===== config.mk =====
export PLATFORM = asap7
export DESIGN_NAME = iram_controller_flat
export DESIGN_NICKNAME = d
export VERILOG_FILES = /design/src/rtl/iram_controller_if.sv /design/src/rtl/iram_controller.sv /design/src/flat_wrapper.sv
export SDC_FILE = /design/constraint.sdc
export NUM_CORES = 1
export LEC_CHECK = 0
export BUFFER_PORTS_ARGS = -buffer_cell BUFx2_ASAP7_75t_R
export CAP_MARGIN = 15
export CORE_MARGIN = 2.5
export CORE_UTILIZATION = 35
export CORNER = BC
export DETAILED_ROUTE_END_ITERATION = 8
export GPL_ROUTABILITY_DRIVEN = 0
export GPL_TIMING_DRIVEN = 0
export HOLD_SLACK_MARGIN = 12.0
export PLACE_DENSITY_LB_ADDON = 0.12
export SYNTH_ARGS = -nofsm -noshare
export SYNTH_HDL_FRONTEND = slang
export SYNTH_SLANG_ARGS = --single-unit
export TNS_END_PERCENT = 50

===== constraint.sdc =====
# times in ps, capacitances in fF
create_clock -name clk -period 450 [get_ports clk]
set_input_delay 67.5 -clock clk [delete_from_list [all_inputs] [get_ports clk]]
set_output_delay 67.5 -clock clk [all_outputs]
set_load 1 [all_outputs]

===== src/rtl/iram_controller_if.sv =====
// Bundle between the line-fill controller, the fetch core (miss request/word return)
// and the instruction memory (read strobe/address/data).
interface iram_controller_if #(
    parameter int PC_SIZE    = 32,
    parameter int MEM_WORD   = 32,
    parameter int LINE_WORDS = 4
);
    localparam int OFF_W = $clog2(LINE_WORDS);

    logic                i_miss;
    logic [PC_SIZE-1:0]  iram_address;
    logic [MEM_WORD-1:0] imem_word;
    logic                word_ready;
    logic [OFF_W-1:0]    word_offset;
    logic                line_done;
    logic                busy;
    logic                mem_re;
    logic [PC_SIZE-1:0]  mem_addr;
    logic [MEM_WORD-1:0] mem_rdata;

    modport slave (
        input  i_miss, iram_address, mem_rdata,
        output imem_word, word_ready, word_offset, line_done, busy, mem_re, mem_addr
    );

    modport master (
        output i_miss, iram_address, mem_rdata,
        input  imem_word, word_ready, word_offset, line_done, busy, mem_re, mem_addr
    );
endinterface


===== src/rtl/iram_controller.sv =====
// Instruction line-fill controller: fetches one cache line word by word,
// critical word first with wrap-around, one memory request outstanding at a time.
module iram_controller #(
    parameter int PC_SIZE     = 32,
    parameter int MEM_WORD    = 32,
    parameter int LINE_WORDS  = 4,
    parameter int MEM_LATENCY = 2
) (
    input logic clk,
    input logic rst,
    iram_controller_if.slave bus
);
    localparam int OFF_W = $clog2(LINE_WORDS);
    localparam int LAT_W = (MEM_LATENCY > 1) ? $clog2(MEM_LATENCY) : 1;
    localparam logic [PC_SIZE-1:0] LOW_MASK = PC_SIZE'((1 << (OFF_W + 2)) - 1);
    localparam logic [OFF_W-1:0]   LAST_CNT = OFF_W'(LINE_WORDS - 1);

    typedef enum logic [2:0] {IDLE, REQ, WAIT, DELIVER, DONE} state_t;

    state_t              state, state_nxt;
    logic [PC_SIZE-1:0]  base;
    logic [OFF_W-1:0]    crit, cnt, offset;
    logic [LAT_W-1:0]    lat_cnt;
    logic [MEM_WORD-1:0] word;
    logic                wait_last;

    assign offset    = crit + cnt;
    assign wait_last = (lat_cnt == LAT_W'(MEM_LATENCY - 1));

    always_ff @(posedge clk) begin
        if (rst) state <= IDLE;
        else     state <= state_nxt;
    end

    // Dropping i_miss anywhere in the fill abandons it; DONE waits for the release.
    always_comb begin
        state_nxt = state;
        case (state)
            IDLE:    if (bus.i_miss) state_nxt = REQ;
            REQ:     state_nxt = bus.i_miss ? WAIT : IDLE;
            WAIT:    if (!bus.i_miss) state_nxt = IDLE;
                     else if (wait_last) state_nxt = DELIVER;
            DELIVER: if (!bus.i_miss) state_nxt = IDLE;
                     else if (cnt == LAST_CNT) state_nxt = DONE;
                     else state_nxt = REQ;
            DONE:    if (!bus.i_miss) state_nxt = IDLE;
            default: state_nxt = IDLE;
        endcase
    end

    always_ff @(posedge clk) begin
        if (rst) begin
            base    <= '0;
            crit    <= '0;
            cnt     <= '0;
            lat_cnt <= '0;
            word    <= '0;
        end else begin
            case (state)
                IDLE: if (bus.i_miss) begin
                    base <= bus.iram_address & ~LOW_MASK;
                    crit <= bus.iram_address[OFF_W+1:2];
                    cnt  <= '0;
                end
                REQ:     lat_cnt <= '0;
                WAIT: begin
                    lat_cnt <= lat_cnt + 1'b1;
                    if (wait_last && bus.i_miss) word <= bus.mem_rdata;
                end
                DELIVER: if (bus.i_miss) cnt <= cnt + 1'b1;
                default: ;
            endcase
        end
    end

    always_comb begin
        bus.mem_re      = (state == REQ) && bus.i_miss;
        bus.mem_addr    = bus.mem_re ? (base | (PC_SIZE'(offset) << 2)) : '0;
        bus.word_ready  = (state == DELIVER) && bus.i_miss;
        bus.word_offset = (state == DELIVER) ? offset : '0;
        bus.line_done   = bus.word_ready && (cnt == LAST_CNT);
        bus.busy        = (state != IDLE);
        bus.imem_word   = word;
    end
endmodule

===== src/flat_wrapper.sv =====
// flat-port wrapper written by rule: the top's interface ports become plain ports
module iram_controller_flat 
#(
    parameter int PC_SIZE     = 32,
    parameter int MEM_WORD    = 32,
    parameter int LINE_WORDS  = 4,
    parameter int MEM_LATENCY = 2
)
  (clk, rst, bus_i_miss, bus_iram_address, bus_mem_rdata, bus_imem_word, bus_word_ready, bus_word_offset, bus_line_done, bus_busy, bus_mem_re, bus_mem_addr);
  iram_controller_if #(.PC_SIZE(PC_SIZE), .MEM_WORD(MEM_WORD), .LINE_WORDS(LINE_WORDS)) bus_i ();
  input logic clk;
  input logic rst;
  input wire logic [$bits(bus_i.i_miss)-1:0] bus_i_miss;
  input wire logic [$bits(bus_i.iram_address)-1:0] bus_iram_address;
  input wire logic [$bits(bus_i.mem_rdata)-1:0] bus_mem_rdata;
  output wire logic [$bits(bus_i.imem_word)-1:0] bus_imem_word;
  output wire logic [$bits(bus_i.word_ready)-1:0] bus_word_ready;
  output wire logic [$bits(bus_i.word_offset)-1:0] bus_word_offset;
  output wire logic [$bits(bus_i.line_done)-1:0] bus_line_done;
  output wire logic [$bits(bus_i.busy)-1:0] bus_busy;
  output wire logic [$bits(bus_i.mem_re)-1:0] bus_mem_re;
  output wire logic [$bits(bus_i.mem_addr)-1:0] bus_mem_addr;
  assign bus_i.i_miss = bus_i_miss;
  assign bus_i.iram_address = bus_iram_address;
  assign bus_i.mem_rdata = bus_mem_rdata;
  assign bus_imem_word = bus_i.imem_word;
  assign bus_word_ready = bus_i.word_ready;
  assign bus_word_offset = bus_i.word_offset;
  assign bus_line_done = bus_i.line_done;
  assign bus_busy = bus_i.busy;
  assign bus_mem_re = bus_i.mem_re;
  assign bus_mem_addr = bus_i.mem_addr;
  iram_controller #(.PC_SIZE(PC_SIZE), .MEM_WORD(MEM_WORD), .LINE_WORDS(LINE_WORDS), .MEM_LATENCY(MEM_LATENCY)) u_core (.clk(clk), .rst(rst), .bus(bus_i));
endmodule

==> results by group, run 1 <==
Synth
  • Post-synth cell types: 25
  • Total of flip-flops plus latches after synthesis: 68
  • Synthesized netlist cell count: 335
  • Portion of the post-synthesis area used by sequential elements: 44.83%
  • Netlist area before placement: 44.24 um^2
  • YS warnings: 1
  • Syn avg cell area: 0.1320 um^2

Setup path
  • Startpoint types: flop
  • Kind of end point of the critical path: primary output
  • Worst path max stage delay: 53 ps
  • Buffers plus inverters on the worst setup path: 3
  • Chain of cells forming the critical path: INVx2 > OR3x1 > BUFx2 > NOR2x1 > BUFx2
  • Largest delay contributor family on the critical path: buffers and inverters
  • Top cell by count, worst path: BUFx2
  • Crit Path Max Fanout: 10
  • Master of the slowest instance on the critical path: DFFHQNx1
  • Required arrival time at the worst endpoint: 383 ps
  • Class of the most critical setup path: reg2out
  • Endpoint arrival time on the critical path: 213 ps

Detailed routing
  • Total M3 wirelength after detailed routing: 484 um
  • First-pass iteration count of the detailed router: 4
  • Top metal layer carrying routed signals: M5
  • Vias per cell: 6.062
  • Routed length per instance: 2.185 um
  • Total detailed-routing wirelength: 1226 um
  • M2 layer wirelength in the final routing: 452 um
  • Via count of the routed design: 3401
  • DRC violation count after routing: 0
  • Iteration-0 DRC count of the detailed router: 94
  • Wire length on M4: 163 um
  • Number of nets still failing antenna checks after routing: 0

Timing
  • Actual slew at the worst max-slew pin: 46.90 ps
  • Part of the cycle the worst path needs: 62.33%
  • Hold Vio Cnt, Final: 0
  • Headroom to the max-slew limit: 85.35%
  • Min Clock Period, post-route: 280.5 ps
  • Final number of setup-violating endpoints: 0
  • RSZ-0062 raised after global routing: false
  • Max-slew violation count: 0
  • Hold slack final: 33.54 ps
  • Maximum clock skew at final layout: 2.559 ps
  • Final setup TNS: 0 ps
  • Timing-limited maximum frequency: 3565 MHz

Clock network
  • Number of buffers on the longest clock path: 2
  • Insertion delay to the later sink of the worst-skew pair: 46 ps
  • Root buffer cell: BUFx4
  • TritonCTS clock tree: built
  • Post-cts gate resize count: 0
  • CTS buffer count: 9
  • Post-CTS clock slew at the launch and capture registers of the worst setup and hold paths: 16 ps
  • CTS hold repair buffers: 0
  • Clock tree sinks: 68
  • Post-CTS setup repair buffer count: 0
  • Total number of H-tree levels: 3

Layout
  • Fraction of layout cells with a size suffix above 1: 52.18%
  • Final layout net count: 545
  • Area Overhead vs Synth: 30.42%
  • Antenna Cells: 0
  • Number of cells in the finished layout apart from fillers: 561

Floorplanning
  • FP Rows: 40
  • Starting utilization of the core area: 36.64%
  • Std-Cell Core Area: 120.7 um^2
  • Io pins: 137
  • Die boundary width: 16.24 um
  • Full die area: 263.8 um^2
  • Die Ht: 16.24 um

Power
  • Standby leakage power: 37.25 nW
  • Fraction of power consumed by the clock network: 32.2%
  • Net switching component of the power: 123.5 uW
  • Share of total power in sequential cells: 52.2%
  • Power per cell area: 8419 nW/um^2
  • Combinational share of power: 15.6%
  • Largest voltage drop on the vdd net: 3625 uV
  • Switch share: 25.42%
  • Internal Power: 362.2 uW

Placement
  • Number of port buffers: 131
  • Sum of net half-perimeters after detailed placement: 980.4 um
  • Number of placed instances, taps included: 547

GRT
  • Wire length of the first global-routing pass: 1845 um
  • Global route overflow: 0
  • Vias in the first global route: 3353
  • Largest net degree at the start of global routing: 11
  • Overall global routing resource usage: 5.638%

Min path
  • Worst min-delay path category: in2reg

Job
  • Maximum capacitance violations: 0

Run status
  • Run status: complete, no violations
placed cells by master, fill, tap and decap left out, types with 4 or more instances in the layout:
cell,count
AO21x1,5
AND3x1,4
BUFx4,9
NAND2x1,63
OR3x1,4
OA211x2,65
NOR2x1,37
INVx1,40
BUFx4f,5
DFFHQNx1,68
BUFx3,4
BUFx2,149
final cells by class:
type | instances | area (um^2)
Fill cell | 681 | 63.03
Clock buffer | 13 | 1.458
Clock inverter | 1 | 0.07290
Buffer | 30 | 3.164
Timing Repair Buffer | 131 | 9.550
Tap cell | 80 | 2.333
Inverter | 43 | 1.954
Multi-Input combinational cell | 193 | 19.25
Sequential cell | 68 | 19.83
Tie cell | 2 | 0.08748
registers in the layout, summed over array words and instances (netlist names):
register              cells
u_core.bus.imem_word     32
u_core.base              28
u_core.state              3
u_core.cnt                2
u_core.crit               2
u_core.lat_cnt            1
cell families (layout without fill, tap and decap cells):
| kind of cell | count (synthesis) | count (layout) | synth area share (%) |
|---|---|---|---|
| XOR/XNOR | 4 | 4 | 1.450 |
| other | 1 | 2 | 0.09888 |
| buffers and inverters | 73 | 218 | 11.57 |
| AND/OR/NAND/NOR | 115 | 115 | 22.91 |
| flip-flops | 68 | 68 | 44.83 |
| AO/OA/AOI/OAI | 74 | 74 | 19.15 |
through the flow:
step                      power (mW)  utilization (%)  worst slack [ps]  area (um^2)
after floorplan               0.3147                -             224.6        44.28
after global placement        0.3375            46.52             199.1        56.16
final                         0.4857            47.79             169.5        57.69
after detailed placement      0.3378            46.52             198.4        56.16
after global routing          0.5009            47.79             156.7        57.69
after CTS                     0.4899            47.79             168.4        57.69
layer usage:
metal | up-vias | GRT usage [%]
M1 | 1378 | -
M2 | 1702 | 11.00
M3 | 226 | 9.330
M4 | 95 | 3.764
M5 | 0 | 4.063
M6 | 0 | 0
M7 | - | 0
worst paths after layout:
kind | from | end | slack [ps] | depth (start not counted)
min reg2reg | u_core.state[2]$_SDFFE_PP0P_ | u_core.state[1]$_SDFFE_PP0P_ | 50 | 1
max | u_core.state[2]$_SDFFE_PP0P_ | bus_mem_addr[4] | 170 | 5
min | bus_i_miss | u_core.state[1]$_SDFFE_PP0P_ | 34 | 2
max reg2reg | u_core.state[2]$_SDFFE_PP0P_ | u_core.bus.imem_word[24]$_SDFFE_PP0P_ | 260 | 6
cells in the mapped netlist:
| master | n | area share (%) |
|---|---|---|
| AO32x1 | 3 | 0.79 |
| AND3x1 | 4 | 0.79 |
| BUFx4f | 3 | 0.79 |
| NOR2x1 | 37 | 7.3 |
| OR2x2 | 1 | 0.20 |
| TIELOx1 | 1 | 0.099 |
| OA21x2 | 1 | 0.23 |
| OR3x1 | 4 | 0.79 |
| XOR2x2 | 2 | 0.73 |
| NAND2x1 | 63 | 12 |
| INVx3 | 2 | 0.33 |
| DFFHQNx1 | 68 | 45 |
| INVx1 | 40 | 4.0 |
| AO21x1 | 5 | 0.99 |
| BUFx6f | 3 | 0.99 |
| AND2x2 | 2 | 0.40 |
| OR4x1 | 1 | 0.23 |
| BUFx3 | 4 | 0.79 |
| BUFx12f | 3 | 1.8 |
| OA211x2 | 65 | 17 |
| AND4x1 | 2 | 0.46 |
| INVx2 | 1 | 0.13 |
| OR5x1 | 1 | 0.26 |
| XNOR2x2 | 2 | 0.73 |
| BUFx2 | 17 | 2.8 |
power by group through the flow:
stage / combinational (mW) / sequential (mW) / clock, mW
after floorplan: 0.0539 / 0.261 / 0
after global placement: 0.0762 / 0.261 / 0
after detailed placement: 0.0764 / 0.261 / 0
after CTS: 0.0769 / 0.254 / 0.159
after global routing: 0.0804 / 0.254 / 0.167
final: 0.0757 / 0.254 / 0.157
No activity file was read; power rests on OpenSTA's default activity.
==> run 2, diff against run 1 <==
Clock period 450 ps to 270 ps, I/O delays scaled along.
==> run 2 against run 1 <==
Effect of this change:
- count of clock-buffer cells in the layout stayed put
- cell area is 8.1% higher
- largest power group unchanged
- non-clock buffer count is 64 higher
- register-to-register slack worse by 180 ps
- sequential share of layout area is 2.6 points lower
- critical endpoint unchanged
- critical path depth stayed put
- critical path type unchanged
==> results by group, run 2 (synthesis gave the netlist of run 1 again) <==
Floorplanning
  • FP Rows: 40 (unchanged)
  • Starting utilization of the core area: 36.64% (unchanged)
  • Die Ht: 16.24 um (unchanged)
  • Full die area: 263.8 um^2 (unchanged)
  • Io pins: 137 (unchanged)
  • Std-Cell Core Area: 120.7 um^2 (unchanged)
  • Die boundary width: 16.24 um (unchanged)

Setup path
  • Startpoint types: flop
  • Endpoint arrival time on the critical path: 213 ps (about the same)
  • Required arrival time at the worst endpoint: 230 ps (-153 ps)
  • Kind of end point of the critical path: primary output
  • Largest delay contributor family on the critical path: buffers and inverters
  • Worst path max stage delay: 53 ps (about the same)
  • Crit Path Max Fanout: 10 (unchanged)
  • Buffers plus inverters on the worst setup path: 3 (unchanged)
  • Chain of cells forming the critical path: INVx2 > OR3x1 > BUFx2 > NOR2x1 > BUFx2
  • Master of the slowest instance on the critical path: DFFHQNx1
  • Class of the most critical setup path: reg2out
  • Top cell by count, worst path: BUFx2

Layout
  • Cell area after layout: 62.36 um^2 (+8.1%)
  • Most frequent cells in the layout: 213 x BUFx2, 68 x DFFHQNx1, 65 x OA211x2, 63 x NAND2x1, 40 x INVx1
  • Antenna Cells: 0 (unchanged)
  • Fillcell total: 675 (-0.88%)
  • Max reg flops: 32 (unchanged)
  • Most frequent standard cell in the layout excluding fill and tap cells: BUFx2
  • Fraction of layout cells with a size suffix above 1: 57.80% (+5.6 points)
  • Final layout net count: 609 (+12%)
  • Area Overhead vs Synth: 40.97%

Power
  • Combinational share of power: 17.7% (+2.1 points)
  • Largest voltage drop on the vdd net: 6154 uV (+70%)
  • Net switching component of the power: 211.2 uW (+71%)
  • Internal Power: 619.1 uW (+71%)
  • Post-route total power: 830.3 uW (+71%)
  • Share of total power in sequential cells: 50.9% (-1.3 points)
  • Switch share: 25.43% (about the same)
  • Fraction of power consumed by the clock network: 31.4% (-0.8 points)
  • Standby leakage power: 40.04 nW (+7.5%)
  • Power per cell area: 13320 nW/um^2 (+58%)

Detailed routing
  • Routed length per instance: 2.035 um (-6.9%)
  • DRC violation count after routing: 0 (unchanged)
  • Total detailed-routing wirelength: 1272 um (+3.8%)
  • Number of nets still failing antenna checks after routing: 0 (unchanged)
  • Via count of the routed design: 3657 (+7.5%)
  • Top metal layer carrying routed signals: M5
  • First-pass iteration count of the detailed router: 3 (-1)
  • Iteration-0 DRC count of the detailed router: 61 (-35%)
  • Wire length on M4: 153 um (-6.1%)
  • Total M3 wirelength after detailed routing: 546 um (+13%)
  • M2 layer wirelength in the final routing: 468 um (+3.5%)
  • Vias per cell: 5.851 (-3.5%)

Timing
  • Setup slack after layout: 16.54 ps (-153.0 ps)
  • Maximum clock skew at final layout: 2.446 ps (-0.1125 ps)
  • Timing-limited maximum frequency: 3945 MHz
  • Final setup TNS: 0 ps (unchanged)
  • Min Clock Period, post-route: 253.5 ps
  • Max-slew violation count: 0 (unchanged)
  • Part of the cycle the worst path needs: 93.88%
  • Hold Vio Cnt, Final: 0 (unchanged)
  • Hold slack final: 19.63 ps (-13.91 ps)
  • Final number of setup-violating endpoints: 0 (unchanged)
  • RSZ-0062 raised after global routing: false
  • Actual slew at the worst max-slew pin: 46.16 ps (-0.7342 ps)
  • Headroom to the max-slew limit: 85.57% (+0.23 points)

Placement
  • Number of port buffers: 131 (unchanged)
  • Post-detailed-placement cell area: 56.16 um^2 (unchanged)
  • Sum of net half-perimeters after detailed placement: 980.4 um (unchanged)
  • Pre-CTS worst setup slack: 68.10 ps (-130.3 ps)

Clock network
  • Post-CTS clock slew at the launch and capture registers of the worst setup and hold paths: 16 ps (about the same)
  • Clock tree sinks: 68 (unchanged)
  • Total number of H-tree levels: 3 (unchanged)
  • Post-CTS setup repair buffer count: 0 (unchanged)
  • TritonCTS clock tree: built
  • Number of buffers on the longest clock path: 2 (unchanged)
  • Root buffer cell: BUFx4
  • Insertion delay to the later sink of the worst-skew pair: 46 ps (about the same)
  • CTS buffer count: 9 (unchanged)

GRT
  • Wire length of the first global-routing pass: 1918 um (+4.0%)
  • Global route overflow: 0 (unchanged)
  • Overall global routing resource usage: 5.796% (+0.16 points)
  • Vias in the first global route: 3574 (+6.6%)
  • Largest net degree at the start of global routing: 11 (unchanged)

Job
  • Maximum capacitance violations: 0 (unchanged)

Min path
  • Worst min-delay path category: in2reg

Run status
  • Run status: complete, no violations
## run 2: power by group through the flow
stage	sequential (mW)	combinational, mW	clock, mW
detailed placement	0.436	0.127	0
floorplan	0.435	0.0898	0
finish	0.423	0.147	0.261
CTS	0.423	0.145	0.266
global placement	0.436	0.127	0
global route	0.423	0.156	0.278
## run 2: final cells by class
type	count	area (um^2)	area share, %
sequential	68	19.83	31.80
multi-input combinational	193	19.25	30.86
timing repair buffer	195	14.22	22.80
buffer	30	3.164	5.074
tap	80	2.333	3.741
inverter	43	1.954	3.133
clock buffer	13	1.458	2.338
tie	2	0.08748	0.1403
clock inverter	1	0.07290	0.1169
## run 2: final timing paths
check | startpoint | endpoint | slack (ps) | depth (start not counted)
hold reg to reg | u_core.state[2]$_SDFFE_PP0P_ | u_core.state[1]$_SDFFE_PP0P_ | 49 | 1
hold / removal | bus_i_miss | u_core.state[1]$_SDFFE_PP0P_ | 20 | 3
setup reg to reg | u_core.state[2]$_SDFFE_PP0P_ | u_core.bus.imem_word[24]$_SDFFE_PP0P_ | 79 | 6
setup / recovery | u_core.state[2]$_SDFFE_PP0P_ | bus_mem_addr[4] | 17 | 5
## run 2: through the flow
stage                     util (%)  cells
final                        51.65    625
after global routing         51.65    625
after CTS                    50.81    611
after detailed placement     46.52    547
after global placement       46.52    547
after floorplan                  -    336
## run 2: worst register-to-register path, delay by kind of cell (launching register included)
family,cells,stage delay (ps)
DFF,1,53
and+or+nand+nor,2,48
buffers and inverters,3,62
AOI/OAI and AO/OA,1,20
## run 2: layer usage
metal / vias to the layer above / GRT usage [%]
M1: 1506 / -
M2: 1850 / 11.19
M3: 212 / 10.27
M4: 89 / 3.764
M5: 0 / 3.498
M6: 0 / 0
M7: - / 0
## run 2: timing repair
action	in CTS	in global routing
resized for setup	0	0
endpoints found under the hold margin	51	14
hold buffers	50	14
==> run 3, diff against run 2 <==
==> constraint.sdc (replaced) <==
# times in ps, capacitances in fF
create_clock -name clk -period 270 [get_ports clk]
set_input_delay 27 -clock clk [delete_from_list [all_inputs] [get_ports clk]]
set_output_delay 27 -clock clk [all_outputs]
set_load 1 [all_outputs]
==> run 3 against run 2 <==
Effect of this change:
- routed wire length grew 2.8%
- highest routed layer unchanged
- register-to-register slack is essentially flat
- sequential power hardly changed
- global-route usage is 0.20 points higher
- cell area is 7.6% higher
- non-clock buffer count up 65
- clock skew about the same
- fmax up 5.3%
- largest power group unchanged
==> results by group, run 3 (synthesis gave the netlist of run 1 again) <==
Setup path
  • Required arrival time at the worst endpoint: 243 ps (+13 ps)
  • Startpoint types: flop
  • Kind of end point of the critical path: primary output
  • Endpoint arrival time on the critical path: 214 ps (about the same)
  • Class of the most critical setup path: reg2out
  • Crit Path Max Fanout: 10 (unchanged)
  • RR Startpoint: u_core.state[2]$_SDFFE_PP0P_
  • Critical path launch point: u_core.state[2]$_SDFFE_PP0P_

Timing
  • Max-slew violation count: 0 (unchanged)
  • Hold Vio Cnt, Final: 0 (unchanged)
  • RSZ-0062 raised after global routing: false
  • Min Clock Period, post-route: 240.8 ps (-12.66 ps)
  • Timing-limited maximum frequency: 4153 MHz (+5.3%)
  • Final number of setup-violating endpoints: 0 (unchanged)
  • Maximum clock skew at final layout: 2.425 ps (-0.02151 ps)
  • Part of the cycle the worst path needs: 89.19% (-4.7 points)
  • Actual slew at the worst max-slew pin: 47.14 ps (+0.9824 ps)
  • Headroom to the max-slew limit: 85.27% (-0.31 points)
  • Hold slack final: 19.78 ps (+0.1563 ps)
  • Final setup TNS: 0 ps (unchanged)

Placement
  • Number of port buffers: 131 (unchanged)
  • Sum of net half-perimeters after detailed placement: 980.4 um (unchanged)

Layout
  • Most frequent cells in the layout: 278 x BUFx2, 68 x DFFHQNx1, 65 x OA211x2, 63 x NAND2x1, 40 x INVx1
  • Final layout net count: 674 (+11%)
  • Antenna Cells: 0 (unchanged)
  • Fillcell total: 670 (-0.74%)
  • Fraction of layout cells with a size suffix above 1: 62.30% (+4.5 points)
  • Area Overhead vs Synth: 51.68%
  • Most frequent standard cell in the layout excluding fill and tap cells: BUFx2
  • Max reg flops: 32 (unchanged)
  • Final core utilization: 55.58% (+3.9 points)

GRT
  • Largest net degree at the start of global routing: 11 (unchanged)
  • Wire length of the first global-routing pass: 1998 um (+4.2%)
  • Overall global routing resource usage: 5.996% (+0.20 points)
  • Global route overflow: 0 (unchanged)
  • Vias in the first global route: 3834 (+7.3%)

Floorplanning
  • Io pins: 137 (unchanged)
  • Std-Cell Core Area: 120.7 um^2 (unchanged)
  • Starting utilization of the core area: 36.64% (unchanged)
  • FP Rows: 40 (unchanged)
  • Die boundary width: 16.24 um (unchanged)
  • Die Ht: 16.24 um (unchanged)
  • Full die area: 263.8 um^2 (unchanged)

Clock network
  • Number of buffers on the longest clock path: 2 (unchanged)
  • Post-cts gate resize count: 0 (unchanged)
  • TritonCTS clock tree: built
  • CTS buffer count: 9 (unchanged)
  • Clock tree sinks: 68 (unchanged)
  • Insertion delay to the later sink of the worst-skew pair: 46 ps (about the same)
  • Post-CTS clock slew at the launch and capture registers of the worst setup and hold paths: 16 ps (about the same)
  • Total number of H-tree levels: 3 (unchanged)
  • CTS hold repair buffers: 114 (+130%)
  • Root buffer cell: BUFx4
  • Post-CTS setup repair buffer count: 0 (unchanged)

Detailed routing
  • Wire length on M4: 144 um (-5.9%)
  • M2 layer wirelength in the final routing: 484 um (+3.4%)
  • Total detailed-routing wirelength: 1308 um (+2.8%)
  • Total M3 wirelength after detailed routing: 578 um (+5.9%)
  • First-pass iteration count of the detailed router: 3 (unchanged)
  • Number of nets still failing antenna checks after routing: 0 (unchanged)
  • Iteration-0 DRC count of the detailed router: 71 (+16%)
  • Vias per cell: 5.710 (-2.4%)
  • Via count of the routed design: 3940 (+7.7%)
  • Routed length per instance: 1.896 um (-6.9%)
  • DRC violation count after routing: 0 (unchanged)

Min path
  • Worst min-delay path category: in2reg
  • Worst Hold Launch: bus_i_miss

Job
  • Maximum capacitance violations: 0 (unchanged)

Run status
  • Run status: complete, no violations

Power
  • Power per cell area: 12680 nW/um^2 (-4.8%)
  • Standby leakage power: 42.86 nW (+7.1%)
  • Largest voltage drop on the vdd net: 6260 uV (+1.7%)
  • Post-route total power: 850.5 uW (+2.4%)
## run 3: power by group
| group | leakage, nW | switching, mW | internal, mW |
|---|---|---|---|
| sequential | 11.1 | 0.0163 | 0.406 |
| clock | 1.18 | 0.131 | 0.129 |
| combinational | 30.6 | 0.0681 | 0.0998 |
## run 3: path summary, 6_finish.rpt
check	cells past startpoint	endpoint	slack (ps)
max	5	bus_mem_addr[11]	29
min	4	u_core.state[1]$_SDFFE_PP0P_	20
max reg2reg	6	u_core.bus.imem_word[26]$_SDFFE_PP0P_	80
min reg2reg	1	u_core.state[1]$_SDFFE_PP0P_	49
## run 3: cell type report
class | count | area, um^2 | share of cell area (%)
clock buffer | 13 | 1.458 | 2.173
tap | 80 | 2.333 | 3.477
sequential | 68 | 19.83 | 29.55
inverter | 43 | 1.954 | 2.912
tie | 2 | 0.08748 | 0.1304
timing repair buffer | 260 | 18.95 | 28.25
multi-input combinational | 193 | 19.25 | 28.68
clock inverter | 1 | 0.07290 | 0.1086
buffer | 30 | 3.164 | 4.715
## run 3: stage by stage
step,instance area [um^2],cells,setup WS (ps)
2_1_floorplan,44.28,336,93.62
3_3_place_gp,56.16,547,79.85
3_5_place_dp,56.16,547,81.12
4_1_cts,66.00,675,28.86
5_1_grt,67.10,690,18.99
6_report,67.10,690,29.20
## run 3: layer usage
layer | GRT usage [%] | vias to the layer above | part of all wire, %
M7 | 0 | - | 0
M5 | 3.314 | 0 | 7.6
M1 | - | 1636 | -
M6 | 0 | 0 | 0
M3 | 11.06 | 231 | 44
M2 | 11.77 | 1985 | 37
M4 | 3.392 | 88 | 11
## run 3: worst max-delay path: stages, from the launching register on
cell	delay (ps)
DFFHQNx1	53
INVx2	19
OR3x1	31
BUFx2	33
NOR2x1	12
BUFx2	16
